Note: the PDK is modified. The flow below ran on ASAP7 with modified .lib files, in which the cells' delays, pin capacitances and power were randomly rescaled. The results are therefore not those of the original ASAP7. The other PDK files (.lef, .gds, wire RC) are unchanged.

==> config.mk <==
export PLATFORM = asap7
export DESIGN_NAME = lcd_bus_monitor
export DESIGN_NICKNAME = d
export VERILOG_FILES = /design/src/rtl/lcd_pkg.sv /design/src/rtl/lcd_shadow_ram.sv /design/src/rtl/lcd_bus_monitor.sv
export SDC_FILE = /design/constraint.sdc
export NUM_CORES = 1
export LEC_CHECK = 0
export BC_NLDM_LIB_FILES = /design/modified/asap7sc7p5t_AO_RVT_FF_nldm_211120.lib /design/modified/asap7sc7p5t_INVBUF_RVT_FF_nldm_220122.lib /design/modified/asap7sc7p5t_OA_RVT_FF_nldm_211120.lib /design/modified/asap7sc7p5t_SIMPLE_RVT_FF_nldm_211120.lib /design/modified/asap7sc7p5t_SEQ_RVT_FF_nldm_220123.lib
export BUFFER_PORTS_ARGS = -buffer_cell BUFx4_ASAP7_75t_R
export CORE_ASPECT_RATIO = 0.6
export CORE_MARGIN = 2.5
export CORE_UTILIZATION = 36
export CORNER = BC
export CTS_CLUSTER_SIZE = 8
export DETAILED_ROUTE_END_ITERATION = 10
export GPL_ROUTABILITY_DRIVEN = 0
export SLEW_MARGIN = 40
export SYNTH_ARGS = -nofsm -noshare
export SYNTH_HDL_FRONTEND = slang
export SYNTH_HIERARCHICAL = 1
export SYNTH_MINIMUM_KEEP_SIZE = 0
export SYNTH_SLANG_ARGS = --single-unit
==> constraint.sdc <==
# times in ps, capacitances in fF
create_clock -name clk -period 300 [get_ports clk]
set_input_delay 60 -clock clk [delete_from_list [all_inputs] [get_ports clk]]
set_output_delay 60 -clock clk [all_outputs]
set_load 1 [all_outputs]
==> src/rtl/lcd_pkg.sv <==
// Shared opcodes, constants and state type for the LCD bus monitor slice.
package lcd_pkg;

  localparam logic [7:0] CMD_CLEAR     = 8'h01;
  localparam logic [7:0] CMD_HOME      = 8'h02;
  localparam logic [7:0] CMD_ENTRY     = 8'h04;
  localparam logic [7:0] CMD_SET_DDRAM = 8'h80;

  localparam logic [6:0] ROW1_BASE  = 7'h40;
  localparam logic [7:0] BLANK_CHAR = 8'h20;

  typedef enum logic {IDLE, CLEAR} mon_state_t;

endpackage

==> src/rtl/lcd_shadow_ram.sv <==
// 32x8 shadow of display DDRAM: one synchronous write port, one registered read port.
module lcd_shadow_ram (
  input  logic       clk,
  input  logic       reset,
  input  logic       we,
  input  logic [4:0] waddr,
  input  logic [7:0] wdata,
  input  logic [4:0] raddr,
  output logic [7:0] rd_data
);

  logic [7:0] mem [32];

  always_ff @(posedge clk) begin
    if (we) mem[waddr] <= wdata;
  end

  // Same-cycle write/read to one address returns the pre-write contents.
  always_ff @(posedge clk) begin
    if (reset) rd_data <= 8'h00;
    else       rd_data <= mem[raddr];
  end

endmodule

==> src/rtl/lcd_bus_monitor.sv <==
// Decodes HD44780-style write strobes into a 2-row DDRAM shadow and flags protocol errors.
// Optional LCD_MON_STATS_EN adds saturating character/command counters.
module lcd_bus_monitor
  import lcd_pkg::*;
#(
  parameter int COLS        = 16,
  parameter int MIN_EN_HIGH = 12
) (
  input  logic       clk,
  input  logic       reset,
  input  logic [7:0] lcd_data,
  input  logic       lcd_rs,
  input  logic       lcd_en,
  input  logic [4:0] rd_addr,
  output logic [7:0] rd_char,
  output logic [4:0] cursor,
  output logic       busy,
  output logic       char_wr,
  output logic       err_timing,
  output logic       err_overrun,
  output logic       err_addr,
  input  logic       clr_err
`ifdef LCD_MON_STATS_EN
  ,
  output logic [15:0] wr_count,
  output logic [15:0] cmd_count
`endif
);

  localparam int         CW       = $clog2(MIN_EN_HIGH + 1);
  localparam logic [6:0] COLS7    = 7'(COLS);
  localparam logic [4:0] ROW1_ADR = 5'(COLS);

  mon_state_t state_q, state_d;

  logic          en_q, armed, rs_q, inc_mode;
  logic [7:0]    data_q;
  logic [CW-1:0] en_cnt;
  logic [4:0]    clr_cnt;

  logic       fall, short_pulse, accept, overrun;
  logic       is_char, is_cmd, cmd_clear, cmd_home, cmd_entry, cmd_ddram;
  logic [6:0] ddram_a, row1_off;
  logic       in_row0, in_row1;
  logic [4:0] ddram_target;

  logic       ram_we;
  logic [4:0] ram_waddr;
  logic [7:0] ram_wdata;

  // armed blocks a pulse that was already high when reset released.
  always_ff @(posedge clk) begin
    if (reset) begin
      en_q   <= 1'b0;
      armed  <= 1'b0;
      rs_q   <= 1'b0;
      data_q <= 8'h00;
      en_cnt <= '0;
    end else begin
      en_q   <= lcd_en;
      rs_q   <= lcd_rs;
      data_q <= lcd_data;
      if (!lcd_en) armed <= 1'b1;
      if (!lcd_en)                          en_cnt <= '0;
      else if (en_cnt != CW'(MIN_EN_HIGH))  en_cnt <= en_cnt + 1'b1;
    end
  end

  assign fall        = en_q & ~lcd_en & armed;
  assign short_pulse = en_cnt < CW'(MIN_EN_HIGH);
  assign accept      = fall & (state_q == IDLE);
  assign overrun     = fall & (state_q == CLEAR);

  assign is_char   = accept & rs_q;
  assign is_cmd    = accept & ~rs_q;
  assign cmd_clear = is_cmd & (data_q == CMD_CLEAR);
  assign cmd_home  = is_cmd & (data_q[7:1] == CMD_HOME[7:1]);
  assign cmd_entry = is_cmd & (data_q[7:2] == CMD_ENTRY[7:2]);
  assign cmd_ddram = is_cmd & (data_q[7] == CMD_SET_DDRAM[7]);

  assign ddram_a      = data_q[6:0];
  assign row1_off     = ddram_a - ROW1_BASE;
  assign in_row0      = ddram_a < COLS7;
  assign in_row1      = (ddram_a >= ROW1_BASE) && (row1_off < COLS7);
  assign ddram_target = in_row0 ? ddram_a[4:0] : ROW1_ADR + row1_off[4:0];

  always_ff @(posedge clk) begin
    if (reset) state_q <= CLEAR;
    else       state_q <= state_d;
  end

  always_comb begin
    state_d = state_q;
    case (state_q)
      IDLE:    if (cmd_clear)        state_d = CLEAR;
      CLEAR:   if (clr_cnt == 5'd31) state_d = IDLE;
      default: state_d = IDLE;
    endcase
  end

  // The sweep owns the RAM write port; character writes only happen in IDLE.
  always_comb begin
    busy      = 1'b0;
    ram_we    = 1'b0;
    ram_waddr = cursor;
    ram_wdata = data_q;
    case (state_q)
      CLEAR: begin
        busy      = 1'b1;
        ram_we    = 1'b1;
        ram_waddr = clr_cnt;
        ram_wdata = BLANK_CHAR;
      end
      default: ram_we = is_char;
    endcase
  end

  always_ff @(posedge clk) begin
    if (reset) begin
      clr_cnt  <= 5'd0;
      cursor   <= 5'd0;
      inc_mode <= 1'b1;
      char_wr  <= 1'b0;
    end else begin
      clr_cnt <= (state_q == CLEAR) ? clr_cnt + 5'd1 : 5'd0;
      char_wr <= is_char;
      if (cmd_clear) begin
        cursor   <= 5'd0;
        inc_mode <= 1'b1;
      end else if (cmd_home) begin
        cursor <= 5'd0;
      end else if (cmd_entry) begin
        inc_mode <= data_q[1];
      end else if (cmd_ddram && (in_row0 || in_row1)) begin
        cursor <= ddram_target;
      end else if (is_char) begin
        cursor <= inc_mode ? cursor + 5'd1 : cursor - 5'd1;
      end
    end
  end

  // Sticky flags: a new set outranks clr_err in the same cycle.
  always_ff @(posedge clk) begin
    if (reset) begin
      err_timing  <= 1'b0;
      err_overrun <= 1'b0;
      err_addr    <= 1'b0;
    end else begin
      if (fall && short_pulse)                        err_timing  <= 1'b1;
      else if (clr_err)                               err_timing  <= 1'b0;
      if (overrun)                                    err_overrun <= 1'b1;
      else if (clr_err)                               err_overrun <= 1'b0;
      if (cmd_ddram && !(in_row0 || in_row1))         err_addr    <= 1'b1;
      else if (clr_err)                               err_addr    <= 1'b0;
    end
  end

`ifdef LCD_MON_STATS_EN
  // Counts every completed strobe, including those discarded during a sweep.
  always_ff @(posedge clk) begin
    if (reset) begin
      wr_count  <= 16'h0000;
      cmd_count <= 16'h0000;
    end else begin
      if (fall && rs_q && (wr_count != 16'hFFFF))    wr_count  <= wr_count + 16'd1;
      if (fall && !rs_q && (cmd_count != 16'hFFFF))  cmd_count <= cmd_count + 16'd1;
    end
  end
`endif

  lcd_shadow_ram u_shadow (
    .clk     (clk),
    .reset   (reset),
    .we      (ram_we),
    .waddr   (ram_waddr),
    .wdata   (ram_wdata),
    .raddr   (rd_addr),
    .rd_data (rd_char)
  );

endmodule

==> asap7_excerpts/config.mk <==
# Excerpt of asap7/config.mk
# The design's config.mk overrides what is set with ?=.
export DONT_USE_CELLS          = *x1p*_ASAP7* *xp*_ASAP7*
export DONT_USE_CELLS          += SDF* ICG*
export MIN_ROUTING_LAYER       ?= M2
export MIN_CLK_ROUTING_LAYER   ?= M4
export MAX_ROUTING_LAYER       ?= M7
==> asap7_excerpts/tech.lef <==
# Excerpt of asap7/lef/asap7_tech_1x_201209.lef
LAYER M1
  TYPE ROUTING ;
  DIRECTION VERTICAL ;
  PITCH 0.036 ;
  WIDTH 0.018 ;
END M1
LAYER M2
  TYPE ROUTING ;
  DIRECTION HORIZONTAL ;
  WIDTH 0.018 ;
  PITCH 0.045 0.036 ;
END M2
LAYER M3
  TYPE ROUTING ;
  DIRECTION VERTICAL ;
  PITCH 0.036 ;
  WIDTH 0.018 ;
END M3
LAYER M4
  TYPE ROUTING ;
  DIRECTION HORIZONTAL ;
  PITCH 0.048 ;
  WIDTH 0.024 ;
END M4
LAYER M5
  TYPE ROUTING ;
  DIRECTION VERTICAL ;
  PITCH 0.048 ;
  WIDTH 0.024 ;
END M5
LAYER M6
  TYPE ROUTING ;
  DIRECTION HORIZONTAL ;
  PITCH 0.064 ;
  WIDTH 0.032 ;
END M6
LAYER M7
  TYPE ROUTING ;
  DIRECTION VERTICAL ;
  PITCH 0.064 ;
  WIDTH 0.032 ;
  TYPE ROUTING ;
  DIRECTION VERTICAL ;
END M7
# Excerpt of asap7/lef/asap7sc7p5t_28_R_1x_220121a.lef
SITE asap7sc7p5t
  CLASS CORE ;
  SIZE 0.054 BY 0.270 ;
END asap7sc7p5t
==> asap7_excerpts/setRC.tcl <==
# Excerpt of asap7/setRC.tcl
# kohm/um and fF/um, for estimates until the routed wires are extracted.
set_layer_rc -layer M2 -resistance 4.62311E-02 -capacitance 1.84542E-01
set_layer_rc -layer M3 -resistance 3.63251E-02 -capacitance 1.53955E-01
set_layer_rc -layer M4 -resistance 2.03083E-02 -capacitance 1.89434E-01
set_layer_rc -layer M5 -resistance 1.93005E-02 -capacitance 1.71593E-01
set_layer_rc -layer M6 -resistance 1.18619E-02 -capacitance 1.76146E-01
set_layer_rc -layer M7 -resistance 1.25311E-02 -capacitance 1.47030E-01
set_wire_rc -signal -resistance 3.23151E-02 -capacitance 1.73323E-01
set_wire_rc -clock -resistance 5.13971E-02 -capacitance 1.44549E-01
==> asap7_excerpts/modified/cells.lib <==
/* modified .lib: these are not the original PDK's values */
/* An excerpt, not the whole library; the values are the modified ones that the flow read. It holds,
   for a selection of cell families, the type with the most instances after synthesis (run 1). It
   also covers part of the worst setup path after synthesis (run 1). Some of that path's arcs have
   their delay table, with only the index points near the path's slews and loads. Of an arc's
   conditions, only those that set its delay on the path are kept. Further tables are examples, with
   their first few index points only. All files have the units and conditions of the first.
   Everything else is left out. */
/* /design/modified/asap7sc7p5t_AO_RVT_FF_nldm_211120.lib (modified) */
library (asap7sc7p5t_AO_RVT_FF_nldm_211120) {
  delay_model : table_lookup;
  capacitive_load_unit (1,ff);
  leakage_power_unit : "1pW";
  time_unit : "1ps";
  voltage_unit : "1V";
  nom_voltage : 0.77;
  lu_table_template (delay_template_7x7_x1) {
    variable_1 : input_net_transition;
    variable_2 : total_output_net_capacitance;
  }
  cell (AO21x1_ASAP7_75t_R) {
    area : 0.08748;
    leakage_power () {
      value : 44.2882;
    }
    pin (Y) {
      direction : output;
      function : "(A1 * A2) + (B)";
      max_capacitance : 46.08;
      timing () {
        related_pin : "A2";
        timing_sense : positive_unate;
        timing_type : combinational;
        cell_rise (delay_template_7x7_x1) {
          index_1 ("10, 20, 40");
          index_2 ("2.88, 5.76, 11.52");
          values ( \
            "22.5247, 31.1503, 48.1084", \
            "25.0497, 33.6162, 50.5597", \
            "28.1266, 36.9032, 53.9047" \
          );
        }
      }
    }
    pin (A1) {
      direction : input;
      capacitance : 0.694409;
    }
    pin (A2) {
      direction : input;
      capacitance : 0.710274;
    }
    pin (B) {
      direction : input;
      capacitance : 0.710599;
    }
  }
}
/* /design/modified/asap7sc7p5t_INVBUF_RVT_FF_nldm_220122.lib (modified) */
library (asap7sc7p5t_INVBUF_RVT_FF_nldm_211120) {
  lu_table_template (delay_template_7x7_x1) {
    variable_1 : input_net_transition;
    variable_2 : total_output_net_capacitance;
  }
  cell (BUFx2_ASAP7_75t_R) {
    area : 0.0729;
    leakage_power () {
      value : 85.239;
    }
    pin (Y) {
      direction : output;
      function : "A";
      max_capacitance : 92.16;
      timing () {
        related_pin : "A";
        timing_sense : positive_unate;
        timing_type : combinational;
        cell_fall (delay_template_7x7_x1) {
          index_1 ("5, 10");
          index_2 ("5.76, 11.52");
          values ( \
            "20.5863, 27.9448", \
            "22.2932, 29.6495" \
          );
        }
      }
    }
    pin (A) {
      direction : input;
      capacitance : 0.628976;
    }
  }
  cell (INVx1_ASAP7_75t_R) {
    area : 0.04374;
    leakage_power () {
      value : 31.3116;
    }
    pin (Y) {
      direction : output;
      function : "!A";
      max_capacitance : 46.08;
      timing () {
        related_pin : "A";
        timing_sense : negative_unate;
        timing_type : combinational;
        cell_fall (delay_template_7x7_x1) {
          index_1 ("10, 20, 40, 80");
          index_2 ("1.44, 2.88");
          values ( \
            "9.68279, 13.871", \
            "12.3954, 17.5179", \
            "15.8804, 22.807", \
            "20.1605, 29.3056" \
          );
        }
      }
    }
    pin (A) {
      direction : input;
      capacitance : 0.840971;
    }
  }
}
/* /design/modified/asap7sc7p5t_OA_RVT_FF_nldm_211120.lib (modified) */
library (asap7sc7p5t_OA_RVT_FF_nldm_211120) {
  lu_table_template (delay_template_7x7_x1) {
    variable_1 : input_net_transition;
    variable_2 : total_output_net_capacitance;
  }
  power_lut_template (power_template_7x7_x1) {
    variable_1 : input_transition_time;
    variable_2 : total_output_net_capacitance;
  }
  cell (OA21x2_ASAP7_75t_R) {
    area : 0.10206;
    leakage_power () {
      value : 68.6679;
    }
    pin (Y) {
      direction : output;
      function : "(A1 * B) + (A2 * B)";
      max_capacitance : 92.16;
      timing () {
        related_pin : "B";
        timing_sense : positive_unate;
        timing_type : combinational;
        when : "(A1 * !A2)";
        cell_rise (delay_template_7x7_x1) {
          index_1 ("10, 20");
          index_2 ("1.44, 2.88, 5.76");
          values ( \
            "17.8242, 20.4755, 25.0297", \
            "19.6889, 22.3364, 26.8942" \
          );
        }
      }
      internal_power () {
        related_pin : "B";
        when : "(!A1 * A2)";
        rise_power (power_template_7x7_x1) {
          index_1 ("5, 10");
          index_2 ("1.44, 2.88, 5.76");
          values ( \
            "0.148137, 0.154992, 0.162632", \
            "0.144112, 0.150512, 0.158558" \
          );
        }
      }
    }
    pin (A1) {
      direction : input;
      capacitance : 0.810048;
    }
    pin (A2) {
      direction : input;
      capacitance : 0.849522;
    }
    pin (B) {
      direction : input;
      capacitance : 0.833581;
    }
  }
}
/* /design/modified/asap7sc7p5t_SIMPLE_RVT_FF_nldm_211120.lib (modified) */
library (asap7sc7p5t_SIMPLE_RVT_FF_nldm_250407) {
  lu_table_template (delay_template_7x7) {
    variable_1 : input_net_transition;
    variable_2 : total_output_net_capacitance;
  }
  power_lut_template (power_template_7x7) {
    variable_1 : input_transition_time;
    variable_2 : total_output_net_capacitance;
  }
  cell (AND3x1_ASAP7_75t_R) {
    area : 0.08748;
    cell_leakage_power : 36.7549;
    leakage_power () {
      value : 36.7549;
    }
    pin (Y) {
      direction : output;
      function : "(A * B * C)";
      max_capacitance : 46.08;
      timing () {
        related_pin : "A";
        timing_sense : positive_unate;
        timing_type : combinational;
        cell_rise (delay_template_7x7) {
          index_1 ("5, 10, 20");
          index_2 ("0.72, 1.44, 2.88");
          values ( \
            "19.8827, 23.1141, 28.632", \
            "21.4677, 24.6812, 30.1905", \
            "24.6098, 27.8401, 33.3668" \
          );
        }
      }
    }
    pin (A) {
      direction : input;
      capacitance : 0.744787;
    }
    pin (B) {
      direction : input;
      capacitance : 0.69819;
    }
    pin (C) {
      direction : input;
      capacitance : 0.735775;
    }
  }
  cell (FAx1_ASAP7_75t_R) {
    area : 0.20412;
    cell_leakage_power : 74.1693;
    leakage_power () {
      value : 74.1693;
    }
    pin (CON) {
      direction : output;
      function : "(!A * !B) + (!A * !CI) + (!B * !CI)";
      max_capacitance : 46.08;
      timing () {
        related_pin : "A";
        timing_sense : negative_unate;
        timing_type : combinational;
        cell_rise (delay_template_7x7) {
          index_1 ("5, 10, 20");
          index_2 ("0.72, 1.44");
          values ( \
            "23.457, 29.7694", \
            "25.7187, 32.0523", \
            "29.8559, 36.1892" \
          );
        }
      }
    }
    pin (SN) {
      direction : output;
      function : "(A * B * !CI) + (A * !B * CI) + (!A * B * CI) + (!A * !B * !CI)";
      max_capacitance : 46.08;
    }
    pin (A) {
      direction : input;
      capacitance : 2.30891;
    }
    pin (B) {
      direction : input;
      capacitance : 2.53344;
    }
    pin (CI) {
      direction : input;
      capacitance : 1.86596;
    }
  }
  cell (NAND2x1_ASAP7_75t_R) {
    area : 0.08748;
    cell_leakage_power : 36.5114;
    leakage_power () {
      value : 36.5114;
    }
    pin (Y) {
      direction : output;
      function : "(!A) + (!B)";
      max_capacitance : 46.08;
      timing () {
        related_pin : "B";
        timing_sense : negative_unate;
        timing_type : combinational;
        cell_rise (delay_template_7x7) {
          index_1 ("10, 20");
          index_2 ("0.72, 1.44, 2.88");
          values ( \
            "11.3937, 14.4779, 20.2797", \
            "14.6675, 18.7464, 25.2066" \
          );
        }
      }
      internal_power () {
        related_pin : "B";
        rise_power (power_template_7x7) {
          index_1 ("5, 10, 20");
          index_2 ("0.72, 1.44, 2.88");
          values ( \
            "0.253812, 0.277499, 0.299171", \
            "0.231492, 0.252042, 0.275945", \
            "0.223601, 0.235895, 0.252388" \
          );
        }
      }
    }
    pin (A) {
      direction : input;
      capacitance : 1.03582;
    }
    pin (B) {
      direction : input;
      capacitance : 1.03733;
    }
  }
  cell (NOR2x1_ASAP7_75t_R) {
    area : 0.08748;
    cell_leakage_power : 41.2856;
    leakage_power () {
      value : 41.2856;
    }
    pin (Y) {
      direction : output;
      function : "(!A * !B)";
      max_capacitance : 46.08;
    }
    pin (A) {
      direction : input;
      capacitance : 1.27464;
    }
    pin (B) {
      direction : input;
      capacitance : 1.2919;
    }
  }
  cell (NOR3x2_ASAP7_75t_R) {
    area : 0.2916;
    pin (Y) {
      direction : output;
      function : "(!A * !B * !C)";
      max_capacitance : 92.16;
      timing () {
        related_pin : "A";
        timing_sense : negative_unate;
        timing_type : combinational;
        cell_rise (delay_template_7x7) {
          index_1 ("10, 20, 40, 80");
          index_2 ("2.88, 5.76");
          values ( \
            "10.3793, 14.3829", \
            "12.7761, 17.3251", \
            "15.8317, 21.6604", \
            "19.7508, 27.3279" \
          );
        }
      }
    }
    pin (A) {
      direction : input;
      capacitance : 3.39355;
    }
    pin (B) {
      direction : input;
      capacitance : 3.31746;
    }
    pin (C) {
      direction : input;
      capacitance : 3.0793;
    }
  }
  cell (OR3x1_ASAP7_75t_R) {
    area : 0.08748;
    cell_leakage_power : 45.8682;
    leakage_power () {
      value : 45.8682;
    }
    pin (Y) {
      direction : output;
      function : "(A) + (B) + (C)";
      max_capacitance : 46.08;
      timing () {
        related_pin : "A";
        timing_sense : positive_unate;
        timing_type : combinational;
        cell_fall (delay_template_7x7) {
          index_1 ("20, 40, 80");
          index_2 ("1.44, 2.88, 5.76, 11.52");
          values ( \
            "28.8191, 33.8031, 42.4533, 58.4557", \
            "34.1318, 39.2441, 48.0697, 64.1612", \
            "41.9429, 47.0916, 55.9522, 72.2984" \
          );
        }
      }
    }
    pin (A) {
      direction : input;
      capacitance : 0.673306;
    }
    pin (B) {
      direction : input;
      capacitance : 0.631583;
    }
    pin (C) {
      direction : input;
      capacitance : 0.665656;
    }
  }
  cell (XNOR2x2_ASAP7_75t_R) {
    area : 0.16038;
    cell_leakage_power : 155.909;
    leakage_power () {
      value : 155.909;
    }
    pin (Y) {
      direction : output;
      function : "(A * B) + (!A * !B)";
      max_capacitance : 92.16;
      timing () {
        related_pin : "A";
        timing_sense : non_unate;
        timing_type : combinational;
        cell_rise (delay_template_7x7) {
          index_1 ("5, 10, 20");
          index_2 ("1.44, 2.88");
          values ( \
            "22.3941, 24.8429", \
            "23.642, 26.0966", \
            "25.8259, 28.2774" \
          );
        }
      }
    }
    pin (A) {
      direction : input;
      capacitance : 1.39609;
    }
    pin (B) {
      direction : input;
      capacitance : 1.3085;
    }
  }
}
/* /design/modified/asap7sc7p5t_SEQ_RVT_FF_nldm_220123.lib (modified) */
library (asap7sc7p5t_SEQ_RVT_FF_nldm_220123) {
  lu_table_template (delay_template_7x7) {
    variable_1 : input_net_transition;
    variable_2 : total_output_net_capacitance;
  }
  power_lut_template (passive_power_template_7x1) {
    variable_1 : input_transition_time;
  }
  cell (DFFHQNx1_ASAP7_75t_R) {
    area : 0.2916;
    leakage_power () {
      value : 146.177;
    }
    pin (QN) {
      direction : output;
      function : "IQN";
      max_capacitance : 46.08;
      timing () {
        related_pin : "CLK";
        timing_sense : non_unate;
        timing_type : rising_edge;
        cell_rise (delay_template_7x7) {
          index_1 ("5, 10, 20");
          index_2 ("0.72, 1.44, 2.88");
          values ( \
            "31.0545, 34.1193, 39.1303", \
            "32.5016, 35.5298, 40.5464", \
            "34.8604, 37.927, 42.937" \
          );
        }
      }
    }
    pin (CLK) {
      direction : input;
      capacitance : 0.568991;
      internal_power () {
        when : "(!D * !QN)";
        fall_power (passive_power_template_7x1) {
          index_1 ("5, 10");
          values ( \
            "0.481759, 0.47787" \
          );
        }
      }
    }
    pin (D) {
      direction : input;
      capacitance : 0.677272;
    }
    ff (IQN,IQNN) {
      clocked_on : "CLK";
      next_state : "!D";
    }
  }
}
The following results are with the modified .lib, not the original.
* Use of the excerpt's cells after synthesis (run 1) *
instances and area
  cell                           count  total area (sq um)
  DFFHQNx1                       295    86.022
  NAND2x1                        257    22.482
  OA21x2                         176    17.963
  AO21x1                         145    12.685
  INVx1                          126    5.511
  NOR2x1                         76     6.648
  AND3x1                         71     6.211
  BUFx2                          71     5.176
  OR3x1                          40     3.499
  XNOR2x2                        3      0.481
  FAx1                           2      0.408
  NOR3x2                         1      0.292
  types not in the excerpt (29)  310    34.453
  total                          1573   201.831

* Cell delays on the worst setup path before layout (run 1) *
Ideal clock, no wire load.

start of the path
  path kind = input to register
  input arrival = 60.0 ps

arcs
  cell     pins   transitions  input slew (ps)  load capacitance (fF)  cell delay (ps)
  BUFx2    A->Y   fall->fall   0.0              6.82                   20.2
  NOR3x2   A->Y   fall->rise   21.0             4.64                   15.8
  AO21x1   A2->Y  rise->rise   24.1             3.82                   28.5
  INVx1    A->Y   rise->fall   28.8             2.69                   19.1
  OR3x1    A->Y   fall->fall   23.8             3.06                   35.4
  OR2x2    A->Y   fall->fall   23.4             0.63                   22.5
  BUFx2    A->Y   fall->fall   7.6              6.98                   23.0
  BUFx3    A->Y   fall->fall   21.4             8.87                   25.6
  NAND2x1  B->Y   fall->rise   19.0             0.83                   15.0
  OA21x2   B->Y   rise->rise   18.3             0.68                   18.0

end of the path
  arrival = 283.0 ps
  data required time = 286.1 ps
  path slack = 3.1 ps

The following results are with the modified .lib, not the original.
==> results of run 1 <==
per-layer routing:
layer / wire length (µm) / up-vias / share of wire
M7: 0 / - / 0
M6: 0 / 0 / 0
M5: 83 / 2 / 0.018
M4: 549 / 92 / 0.12
M3: 1790 / 798 / 0.38
M2: 2290 / 7587 / 0.49
M1: - / 5298 / -
worst max-delay path: stages, from the launching register on:
cell	delay (ps)
DFFHQNx1	41
BUFx3	22
NAND2x1	15
OA21x2	25
INVx1	19
AND3x1	24
BUFx6f	18
BUFx6f	22
NAND2x1	52
OA21x2	30
layout by cell type (no fill, tap or decap), types with 4 or more instances in the layout:
master,netlist,final
OAI21x1,29,29
AO21x1,145,145
NOR2x1,76,76
NAND2x2,3,4
OA21x2,176,176
OA211x2,91,91
NAND2x1,257,256
AND2x2,40,40
BUFx3,36,43
AND3x1,71,71
OR3x1,40,40
BUFx4,1,34
BUFx6f,7,34
OR2x2,39,39
INVx1,126,126
DFFHQNx1,295,295
AO33x2,8,8
AOI21x1,7,7
BUFx8,0,5
AO222x2,8,8
BUFx16f,0,38
AND2x4,4,4
OR4x1,9,9
cells in the mapped netlist (all sizes together), types with 3 or more instances:
cell type / count
AND4: 3
OAI21: 29
AOI21: 7
XNOR2: 3
OR2: 39
INV: 130
NOR2: 77
NAND2: 260
OA21: 176
XOR2: 3
OR3: 40
AO33: 8
DFFHQN: 295
AND3: 72
AO22: 3
OA211: 91
AO21: 145
OR4: 9
BUF: 121
AO222: 8
AND2: 44
flip-flops by register name (all words and copies together), names as in the netlist:
register / cells
data_q: 8
err_timing: 1
rs_q: 1
en_cnt: 4
inc_mode: 1
err_addr: 1
state_q: 1
armed: 1
u_shadow/mem: 256
cursor: 5
char_wr: 1
en_q: 1
err_overrun: 1
clr_cnt: 5
u_shadow/rd_data: 8
area by class of cell:
type | count | area share
multi-input cells | 1027 | 0.449
flip-flops and latches | 295 | 0.387
clock buffers | 44 | 0.0591
repair buffers | 113 | 0.0557
inverters | 130 | 0.0262
well taps | 168 | 0.0220
clock inverters | 1 | 0.00157
worst paths after layout:
path	depth (start not counted)	endpoint	start	slack, ps
min	2	armed$_SDFFE_PP0N_	reset	4
min reg2reg	1	u_shadow/mem[8][4]$_DFFE_PP_	u_shadow/mem[8][4]$_DFFE_PP_	37
max	9	u_shadow/mem[28][2]$_DFFE_PP_	state_q$_SDFF_PP1_	9
max reg2reg	9	u_shadow/mem[28][2]$_DFFE_PP_	state_q$_SDFF_PP1_	9
power by group through the flow:
| stage | combinational (mW) | sequential [mW] | clock (mW) |
|---|---|---|---|
| 6_report | 0.496 | 1.25 | 1.43 |
| 4_1_cts | 0.495 | 1.25 | 1.44 |
| 3_5_place_dp | 0.492 | 1.27 | 0 |
| 3_3_place_gp | 0.490 | 1.27 | 0 |
| 5_1_grt | 0.518 | 1.25 | 1.50 |
| 2_1_floorplan | 0.428 | 1.26 | 0 |
stage by stage:
step           setup WS [ps]  hold WS [ps]
3_3_place_gp            8.02          36.5
6_report                9.42          4.31
4_1_cts                 13.6         0.191
3_5_place_dp            8.02          37.1
5_1_grt                 2.22          2.26
2_1_floorplan           3.11          35.7
repair_timing:
action                                 CTS  global route
setup endpoints to repair                0             7
hold buffers                             1             0
endpoints found under the hold margin    1             0
resized for setup                        0             1
cells by family after synthesis:
| group | after synthesis |
|---|---|
| AOI/OAI and AO/OA | 472 |
| buffers and inverters | 251 |
| and+or+nand+nor | 547 |
| xor gates and xnor gates | 6 |
| DFF | 295 |
| adders and majority gates | 2 |
==> flow_summary_export.csv, run 1 <==
group,metric,value,unit
timing,drv_slew,0,
logic_synthesis,synthDistinctLibCells,41,
cts,tritoncts,"done",
drt,remaining_drc_errors,0,
drt,drt_wl_total,4710,µm
global_routing,grt_pass1_wl,6970,µm
timing,fin_crit,291,ps
timing,hold_violations,0,
power_and_ir_drop,power_switching,1.08,mW
drt,via_per_inst,7.75,
die,design.core.area,552,µm²
logic_synthesis,async_reset_ff_frac,0,
drt,drtPass1Iterations,4,
finish,area_growth,10.2,%
finish,fin_nets,1629,
global_routing,overflow,0,
global_routing,grt_max_degree,40,
logic_synthesis,synth-simple-area-share,0.243,
worst_setup_path,worst-path-max-fanout,14,
logic_synthesis,synth_fa_ha_area_frac,0.00202,
logic_synthesis,synthTopCellsByArea,"DFFHQNx1 (43%), NAND2x1 (11%), OA21x2 (8.9%)",
cts,cts_buffers,42,
finish,drive_above_1_share,0.338,
logic_synthesis,synth_comb_area_leader,"compound AO/OA/AOI/OAI gates",
timing,relSlewSlack,0.642,
finish,antennaDiodeCount,0,
timing,setup_violations,0,
placement,placed_area,209,µm²
worst_setup_path,criticalPathCategory,"flop to flop",
timing,tns,0,ps
logic_synthesis,synth.net_count,1593,
power_and_ir_drop,swShare,0.339,
power_and_ir_drop,p_leak,120,nW
worst_setup_path,cp.arrival,353,ps
drt,vias,13800,
worst_hold_path,min-delay-path-class,"primary input to flop",
global_routing,m3_usage,0.105,
global_routing,grt_pass1_vias,12000,
global_routing,grtUsagem2,0.188,
die,die_x,35.6,µm
worst_setup_path,cp.required,363,ps
timing,finalCritPeriodShare,0.969,
placement,dp_hpwl,3300,µm
worst_setup_path,startpoint_type,"flop",
power_and_ir_drop,p_int,2.10,mW
finish,fin_util,0.403,
global_routing,grtUsageTotal,0.0663,
global_routing,busiest_layer,"M2",
placement,placed_cells,1732,
logic_synthesis,yosys.area.top_type,"DFFHQNx1",
placement,io_buffers,35,
die,die-height,23.3,µm
power_and_ir_drop,peakVddDrop,5.37,mV
run_status,outcome,"finished, final reports clean",
logic_synthesis,syn_area_per_cell,0.128,µm²
finish,fin_cells,1778,
logic_synthesis,synth_area,202,µm²
die,rows,67,
cts,ctsLongestPathBuffers,3,
cts,cts_setup_buffers,0,
finish,multi_input_area,99.8,µm²
logic_synthesis,synth-xor-area-share,0.00477,
flow_run,max_cap_violations,0,
finish,final_cell_area,222,µm²
cts,clkSlewWorstSetupHoldPaths,9,ps
die,start_util,0.366,
logic_synthesis,yosys.area.top_type_share,0.426,
logic_synthesis,yosysSeqAreaShare,0.426,
logic_synthesis,synth_compound_area_frac,0.244,
drt,drt_iter0_drc,282,
timing,fin_skew,9.15,ps
drt,routedWlPerCell,2.65,µm
cts,clock_sinks,295,
power_and_ir_drop,total_power,3.18,mW
die,die_area,830,µm²
timing,worst_pin_slew,114,ps
cts,cts_max_level,2,
logic_synthesis,syn_inst,1573,
logic_synthesis,ys_warn_count,33,
power_and_ir_drop,pwr-share-seq,0.392,
timing,fmax,3440,MHz
die,io_pins,36,
cts,insertion_delay,78,ps
cts,cts_root_buffer,"BUFx8",
power_and_ir_drop,clkPwrFrac,0.451,
worst_setup_path,end_kind,"flop",
power_and_ir_drop,powerDensity,14300,mW/mm²
finish,ff_latch_area,86.0,µm²
logic_synthesis,yosys_most_used_dff,"DFFHQNx1",
drt,ant_nets,0,
global_routing,m4_usage,0.0235,
timing,rsz0062_at_grt,"false",
logic_synthesis,ys_seq_elements,295,
finish,fillers,2565,
power_and_ir_drop,power_frac_comb,0.156,
No activity file was read; power rests on OpenSTA's default activity.
==> inputs of run 2 (changes only) <==
--- a/config.mk
+++ b/config.mk
@@ -11,6 +11,7 @@
 export CORE_MARGIN = 2.5
 export CORE_UTILIZATION = 36
 export CORNER = BC
+export CTS_BUF_LIST = BUFx16f_ASAP7_75t_R
 export CTS_CLUSTER_SIZE = 8
 export DETAILED_ROUTE_END_ITERATION = 10
 export GPL_ROUTABILITY_DRIVEN = 0
The following results are with the modified .lib, not the original.
==> run 2 against run 1 <==
Against the previous run: global-route usage about the same; total power increased by 1.7%; final cell count hardly changed; critical endpoint is now u_shadow/mem[13][0]$_DFFE_PP_; final area is 0.28% higher; largest power group unchanged.
==> flow_summary_export.csv, run 2 (synthesis gave the netlist of run 1 again) <==
group,metric,value,unit
run_status,outcome,"finished, final reports clean",
finish,fillers,2562,
placement,io_buffers,35,
cts,cts_setup_buffers,0,
timing,setup_violations,0,
worst_setup_path,critPathBufInv,2,
finish,layout_common_cells,"DFFHQNx1 (295), NAND2x1 (256), OA21x2 (176)",
flow_run,max_cap_violations,0,
power_and_ir_drop,peakVddDrop,5.52,mV
drt,routedWlPerCell,2.66,µm
cts,cts_buffers,42,
worst_hold_path,min-delay-path-class,"primary input to flop",
die,die_area,830,µm²
finish,fin_nets,1628,
drt,via_per_inst,7.80,
finish,largest_register,"u_shadow/mem",
worst_setup_path,path_cells,"INVx2, NAND2x1, OA21x2, INVx1, AND3x1, NAND2x1, NAND2x1, OA21x2",
timing,rsz0062_at_grt,"false",
timing,hold_violations,0,
drt,vias,13900,
power_and_ir_drop,power_switching,1.09,mW
global_routing,overflow,0,
cts,cts_max_level,2,
drt,m2_length,2290,µm
cts,clock_sinks,295,
cts,ctsLongestPathBuffers,3,
die,design.core.area,552,µm²
power_and_ir_drop,swShare,0.339,
cts,post_cts_resized,0,
timing,fin_skew,8.85,ps
worst_setup_path,end_kind,"flop",
drt,drt_iter0_drc,292,
global_routing,grt_max_degree,40,
cts,tritoncts,"done",
finish,area_growth,10.5,%
cts,clkSlewWorstSetupHoldPaths,8,ps
worst_setup_path,crit_family,"simple AND/OR/NAND/NOR gates",
power_and_ir_drop,pwr-share-seq,0.386,
cts,insertion_delay,67,ps
finish,drive_above_1_share,0.337,
die,rows,67,
finish,fin_cells,1777,
timing,finalCritPeriodShare,0.976,
timing,drv_slew,0,
worst_setup_path,worst-path-max-fanout,10,
drt,drt_wl_total,4720,µm
global_routing,grtUsageTotal,0.0664,
timing,tns,0,ps
timing,worst_pin_slew,114,ps
timing,fin_crit,293,ps
finish,reg.largest.list,"u_shadow/mem (256), data_q (8), u_shadow/rd_data (8)",
placement,placed_cells,1732,
worst_setup_path,criticalPathCategory,"flop to flop",
placement,dp_hpwl,3300,µm
die,io_pins,36,
finish,final_common_cell,"DFFHQNx1",
timing,fmax,3420,MHz
worst_setup_path,cpPeakStageDelay,71,ps
die,start_util,0.366,
drt,m3_length,1810,µm
worst_setup_path,critPathMostFrequentCell,"NAND2x1",
drt,remaining_drc_errors,0,
global_routing,grt_pass1_wl,6970,µm
cts,ctsHoldBuffers,0,
die,die-height,23.3,µm
worst_setup_path,cp.required,356,ps
power_and_ir_drop,p_int,2.13,mW
drt,ant_nets,0,
drt,drtPass1Iterations,4,
worst_setup_path,startpoint_type,"flop",
finish,largest_reg_flops,256,
power_and_ir_drop,powerDensity,14500,mW/mm²
power_and_ir_drop,power_frac_comb,0.154,
worst_setup_path,cp.arrival,349,ps
worst_setup_path,crit_slowest_cell,"NAND2x1",
timing,relSlewSlack,0.645,
power_and_ir_drop,clkPwrFrac,0.460,
global_routing,grt_pass1_vias,12000,
die,die_x,35.6,µm
finish,antennaDiodeCount,0,
drt,m4_length,544,µm
cts,cts_root_buffer,"BUFx16f",
power_and_ir_drop,p_leak,120,nW
==> run 2: cell count changes in the layout (fill, tap and decap cells not counted) <==
cell,delta
INVx1,+1
BUFx2,-2
BUFx16f,+5
BUFx8,-5
==> run 2: area by class of cell <==
type                       instances  area [µm²]  area share
tap                              168        4.90      0.0220
sequential                       295        86.0       0.386
clock inverter                     2       0.394     0.00177
inverter                         130        5.82      0.0261
multi-input combinational       1027        99.8       0.447
clock buffer                      43        13.8      0.0619
timing repair buffer             112        12.3      0.0552
==> run 2: path summary, 6_finish.rpt <==
path	depth (start not counted)	from	to	slack, ps
max	8	state_q$_SDFF_PP1_	u_shadow/mem[13][0]$_DFFE_PP_	7
min	2	lcd_en	armed$_SDFFE_PP0N_	12
max reg2reg	8	state_q$_SDFF_PP1_	u_shadow/mem[13][0]$_DFFE_PP_	7
min reg2reg	1	u_shadow/mem[8][4]$_DFFE_PP_	u_shadow/mem[8][4]$_DFFE_PP_	37
==> run 2: power groups by stage <==
| stage | clock [mW] | sequential [mW] | combinational, mW |
|---|---|---|---|
| 2_1_floorplan | 0 | 1.26 | 0.428 |
| 3_3_place_gp | 0 | 1.27 | 0.490 |
| 3_5_place_dp | 0 | 1.27 | 0.492 |
| 4_1_cts | 1.49 | 1.25 | 0.495 |
| 5_1_grt | 1.55 | 1.25 | 0.518 |
| 6_report | 1.49 | 1.25 | 0.496 |
==> run 2: per-layer routing <==
layer	track usage	share of wire
M4	0.0237	0.12
M2	0.188	0.48
M6	0	0.00042
M7	0	0
M3	0.105	0.38
M5	0.00895	0.017
==> run 2: metrics by stage <==
stage	hold slack (ps)	setup slack, ps	total power, mW	util	area [µm²]
5_1_grt	10.4	1.74	3.32	0.404	223
3_5_place_dp	37.1	8.02	1.76	0.378	209
6_report	11.8	7.25	3.23	0.404	223
2_1_floorplan	35.7	3.11	1.69	-	202
3_3_place_gp	36.5	8.02	1.76	0.378	209
4_1_cts	4.93	12.2	3.23	0.404	223
==> inputs of run 3 (changes only) <==
--- a/config.mk
+++ b/config.mk
@@ -15,6 +15,7 @@
 export CTS_CLUSTER_SIZE = 8
 export DETAILED_ROUTE_END_ITERATION = 10
 export GPL_ROUTABILITY_DRIVEN = 0
+export SKIP_LAST_GASP = 1
 export SLEW_MARGIN = 40
 export SYNTH_ARGS = -nofsm -noshare
 export SYNTH_HDL_FRONTEND = slang
==> constraint.sdc (replaced) <==
# times in ps, capacitances in fF
create_clock -name clk -period 280 [get_ports clk]
set_input_delay 56 -clock clk [delete_from_list [all_inputs] [get_ports clk]]
set_output_delay 56 -clock clk [all_outputs]
set_load 1 [all_outputs]
The following results are with the modified .lib, not the original.
==> run 3 against run 2 <==
Against the previous run: die area unchanged; fmax increased by 6.8%; sequential share of layout area shrank 0.77 points; critical endpoint is now u_shadow/mem[25][5]$_DFFE_PP_; largest cell class unchanged; largest power group unchanged.
==> flow_summary_export.csv, run 3 (synthesis gave the netlist of run 1 again) <==
group,metric,value,unit
run_status,outcome,"finished, final reports clean",
power_and_ir_drop,p_int,2.29,mW
global_routing,grtUsagem2,0.184,
timing,worst_pin_slew,142,ps
cts,cts_buffers,42,
finish,drive_above_1_share,0.358,
timing,rsz0062_at_grt,"true",
die,die_x,35.6,µm
placement,dp_hpwl,3280,µm
power_and_ir_drop,power_frac_comb,0.156,
timing,relSlewSlack,0.555,
timing,finalCritPeriodShare,0.979,
finish,reg.largest.list,"u_shadow/mem (256), data_q (8), u_shadow/rd_data (8)",
worst_setup_path,worst-path-max-fanout,18,
finish,fillers,2632,
drt,via_per_inst,7.66,
worst_setup_path,cpPeakStageDelay,50,ps
global_routing,grt_pass1_wl,6970,µm
worst_hold_path,min-delay-path-class,"primary input to flop",
power_and_ir_drop,power_switching,1.17,mW
cts,ctsLongestPathBuffers,3,
worst_setup_path,criticalPathCategory,"flop to flop",
drt,routedWlPerCell,2.58,µm
placement,placed_cells,1769,
placement,place_ws,-23.2,ps
timing,drv_slew,0,
power_and_ir_drop,clkPwrFrac,0.459,
finish,antennaDiodeCount,0,
global_routing,overflow,0,
power_and_ir_drop,pwr-share-seq,0.386,
finish,fin_cells,1818,
placement,io_buffers,35,
global_routing,busiest_layer,"M2",
die,io_pins,36,
finish,fin_util,0.412,
finish,largest_reg_flops,256,
worst_hold_path,hold_start,"lcd_data[0]",
die,design.core.area,552,µm²
finish,final_common_cell,"DFFHQNx1",
cts,tritoncts,"done",
timing,hold_violations,0,
drt,drt_iter0_drc,338,
finish,layout_common_cells,"DFFHQNx1 (294), NAND2x1 (255), OA21x2 (176)",
cts,cts_root_buffer,"BUFx16f",
die,die_area,830,µm²
cts,clkSlewWorstSetupHoldPaths,8,ps
timing,setup_violations,0,
power_and_ir_drop,powerDensity,15200,mW/mm²
die,start_util,0.366,
global_routing,grt_max_degree,64,
timing,fmax,3650,MHz
worst_setup_path,cp.required,332,ps
drt,drtPass1Iterations,5,
drt,drt_wl_total,4700,µm
cts,cts_max_level,2,
worst_setup_path,startpoint_type,"flop",
drt,ant_nets,0,
power_and_ir_drop,swShare,0.339,
timing,fin_crit,274,ps
finish,area_growth,12.7,%
cts,insertion_delay,65,ps
worst_setup_path,crit_slowest_cell,"DFFHQNx2",
drt,vias,13900,
power_and_ir_drop,peakVddDrop,6.03,mV
drt,remaining_drc_errors,0,
global_routing,m3_usage,0.102,
finish,fin_nets,1669,
global_routing,grtUsageTotal,0.0662,
global_routing,grt_pass1_vias,12100,
die,rows,67,
worst_setup_path,cp.arrival,326,ps
worst_setup_path,path_cells,"BUFx6f, NAND2x1, OA21x2, INVx1, AND3x2, BUFx4f, NAND2x2, AO21x1",
finish,largest_register,"u_shadow/mem",
cts,clock_sinks,295,
timing,fin_skew,7.61,ps
timing,setup_slack,5.96,ps
worst_setup_path,end_kind,"flop",
global_routing,m4_usage,0.0306,
die,die-height,23.3,µm
flow_run,max_cap_violations,0,
power_and_ir_drop,total_power,3.46,mW
worst_setup_path,startpoint,"state_q$_SDFF_PP1_",
worst_setup_path,rr_startpoint,"state_q$_SDFF_PP1_",
power_and_ir_drop,p_leak,128,nW
-- run 3: changes by cell type in the layout (fill, tap and decap cells not counted), sizes merged --
cell and change:
BUF +41
-- run 3: path summary, 6_finish.rpt --
kind | endpoint | slack [ps] | cells after the start
worst max-delay path | u_shadow/mem[25][5]$_DFFE_PP_ | 6 | 8
worst min-delay path | data_q[0]$_SDFF_PP0_ | 14 | 2
worst max register to register | u_shadow/mem[25][5]$_DFFE_PP_ | 6 | 8
worst min register to register | u_shadow/mem[8][5]$_DFFE_PP_ | 37 | 1
-- run 3: worst max-delay path: cells and delay by family (launching register included) --
family,cells,cell delay (ps)
buffers and inverters,3,68
AND/OR/NAND/NOR,3,84
flip-flops,1,50
AO/OA/AOI/OAI,2,48
-- run 3: stage by stage --
| step | setup TNS (ps) | hold WS (ps) | cell area, µm² |
|---|---|---|---|
| 6_report | 0 | 13.8 | 228 |
| 5_1_grt | -4.69 | 9.45 | 228 |
| 4_1_cts | 0 | 5.95 | 227 |
| 3_5_place_dp | -579 | 36.9 | 213 |
| 3_3_place_gp | -470 | 36.9 | 213 |
| 2_1_floorplan | 0 | 35.7 | 202 |
-- run 3: cell type report --
class	count	area, µm²	area share
clock buffer	43	13.8	0.0606
clock inverter	2	0.394	0.00173
inverter	130	5.86	0.0258
multi-input combinational	1027	99.9	0.439
sequential	295	86.0	0.378
tap	168	4.90	0.0215
timing repair buffer	153	16.6	0.0730
-- run 3: power by group through the flow --
stage	Clock [mW]	Sequential (mW)	Combinational, mW
after detailed placement	0	1.36	0.535
after CTS	1.60	1.34	0.538
after global placement	0	1.36	0.532
final	1.59	1.34	0.540
after floorplan	0	1.35	0.459
after global routing	1.66	1.34	0.565
-- run 3: timing repair --
action | 4_1_cts | 5_1_grt
pin swaps | 3 | 0
resized for setup | 8 | 3
setup endpoints to repair | 89 | 72
hold buffers | 0 | 0
setup buffers | 4 | 0
-- run 3: routing by layer --
metal / wire length (µm) / share of wire
M2: 2230 / 0.47
M3: 1750 / 0.37
M4: 645 / 0.14
M5: 76 / 0.016
M6: 0 / 0
M7: 0 / 0
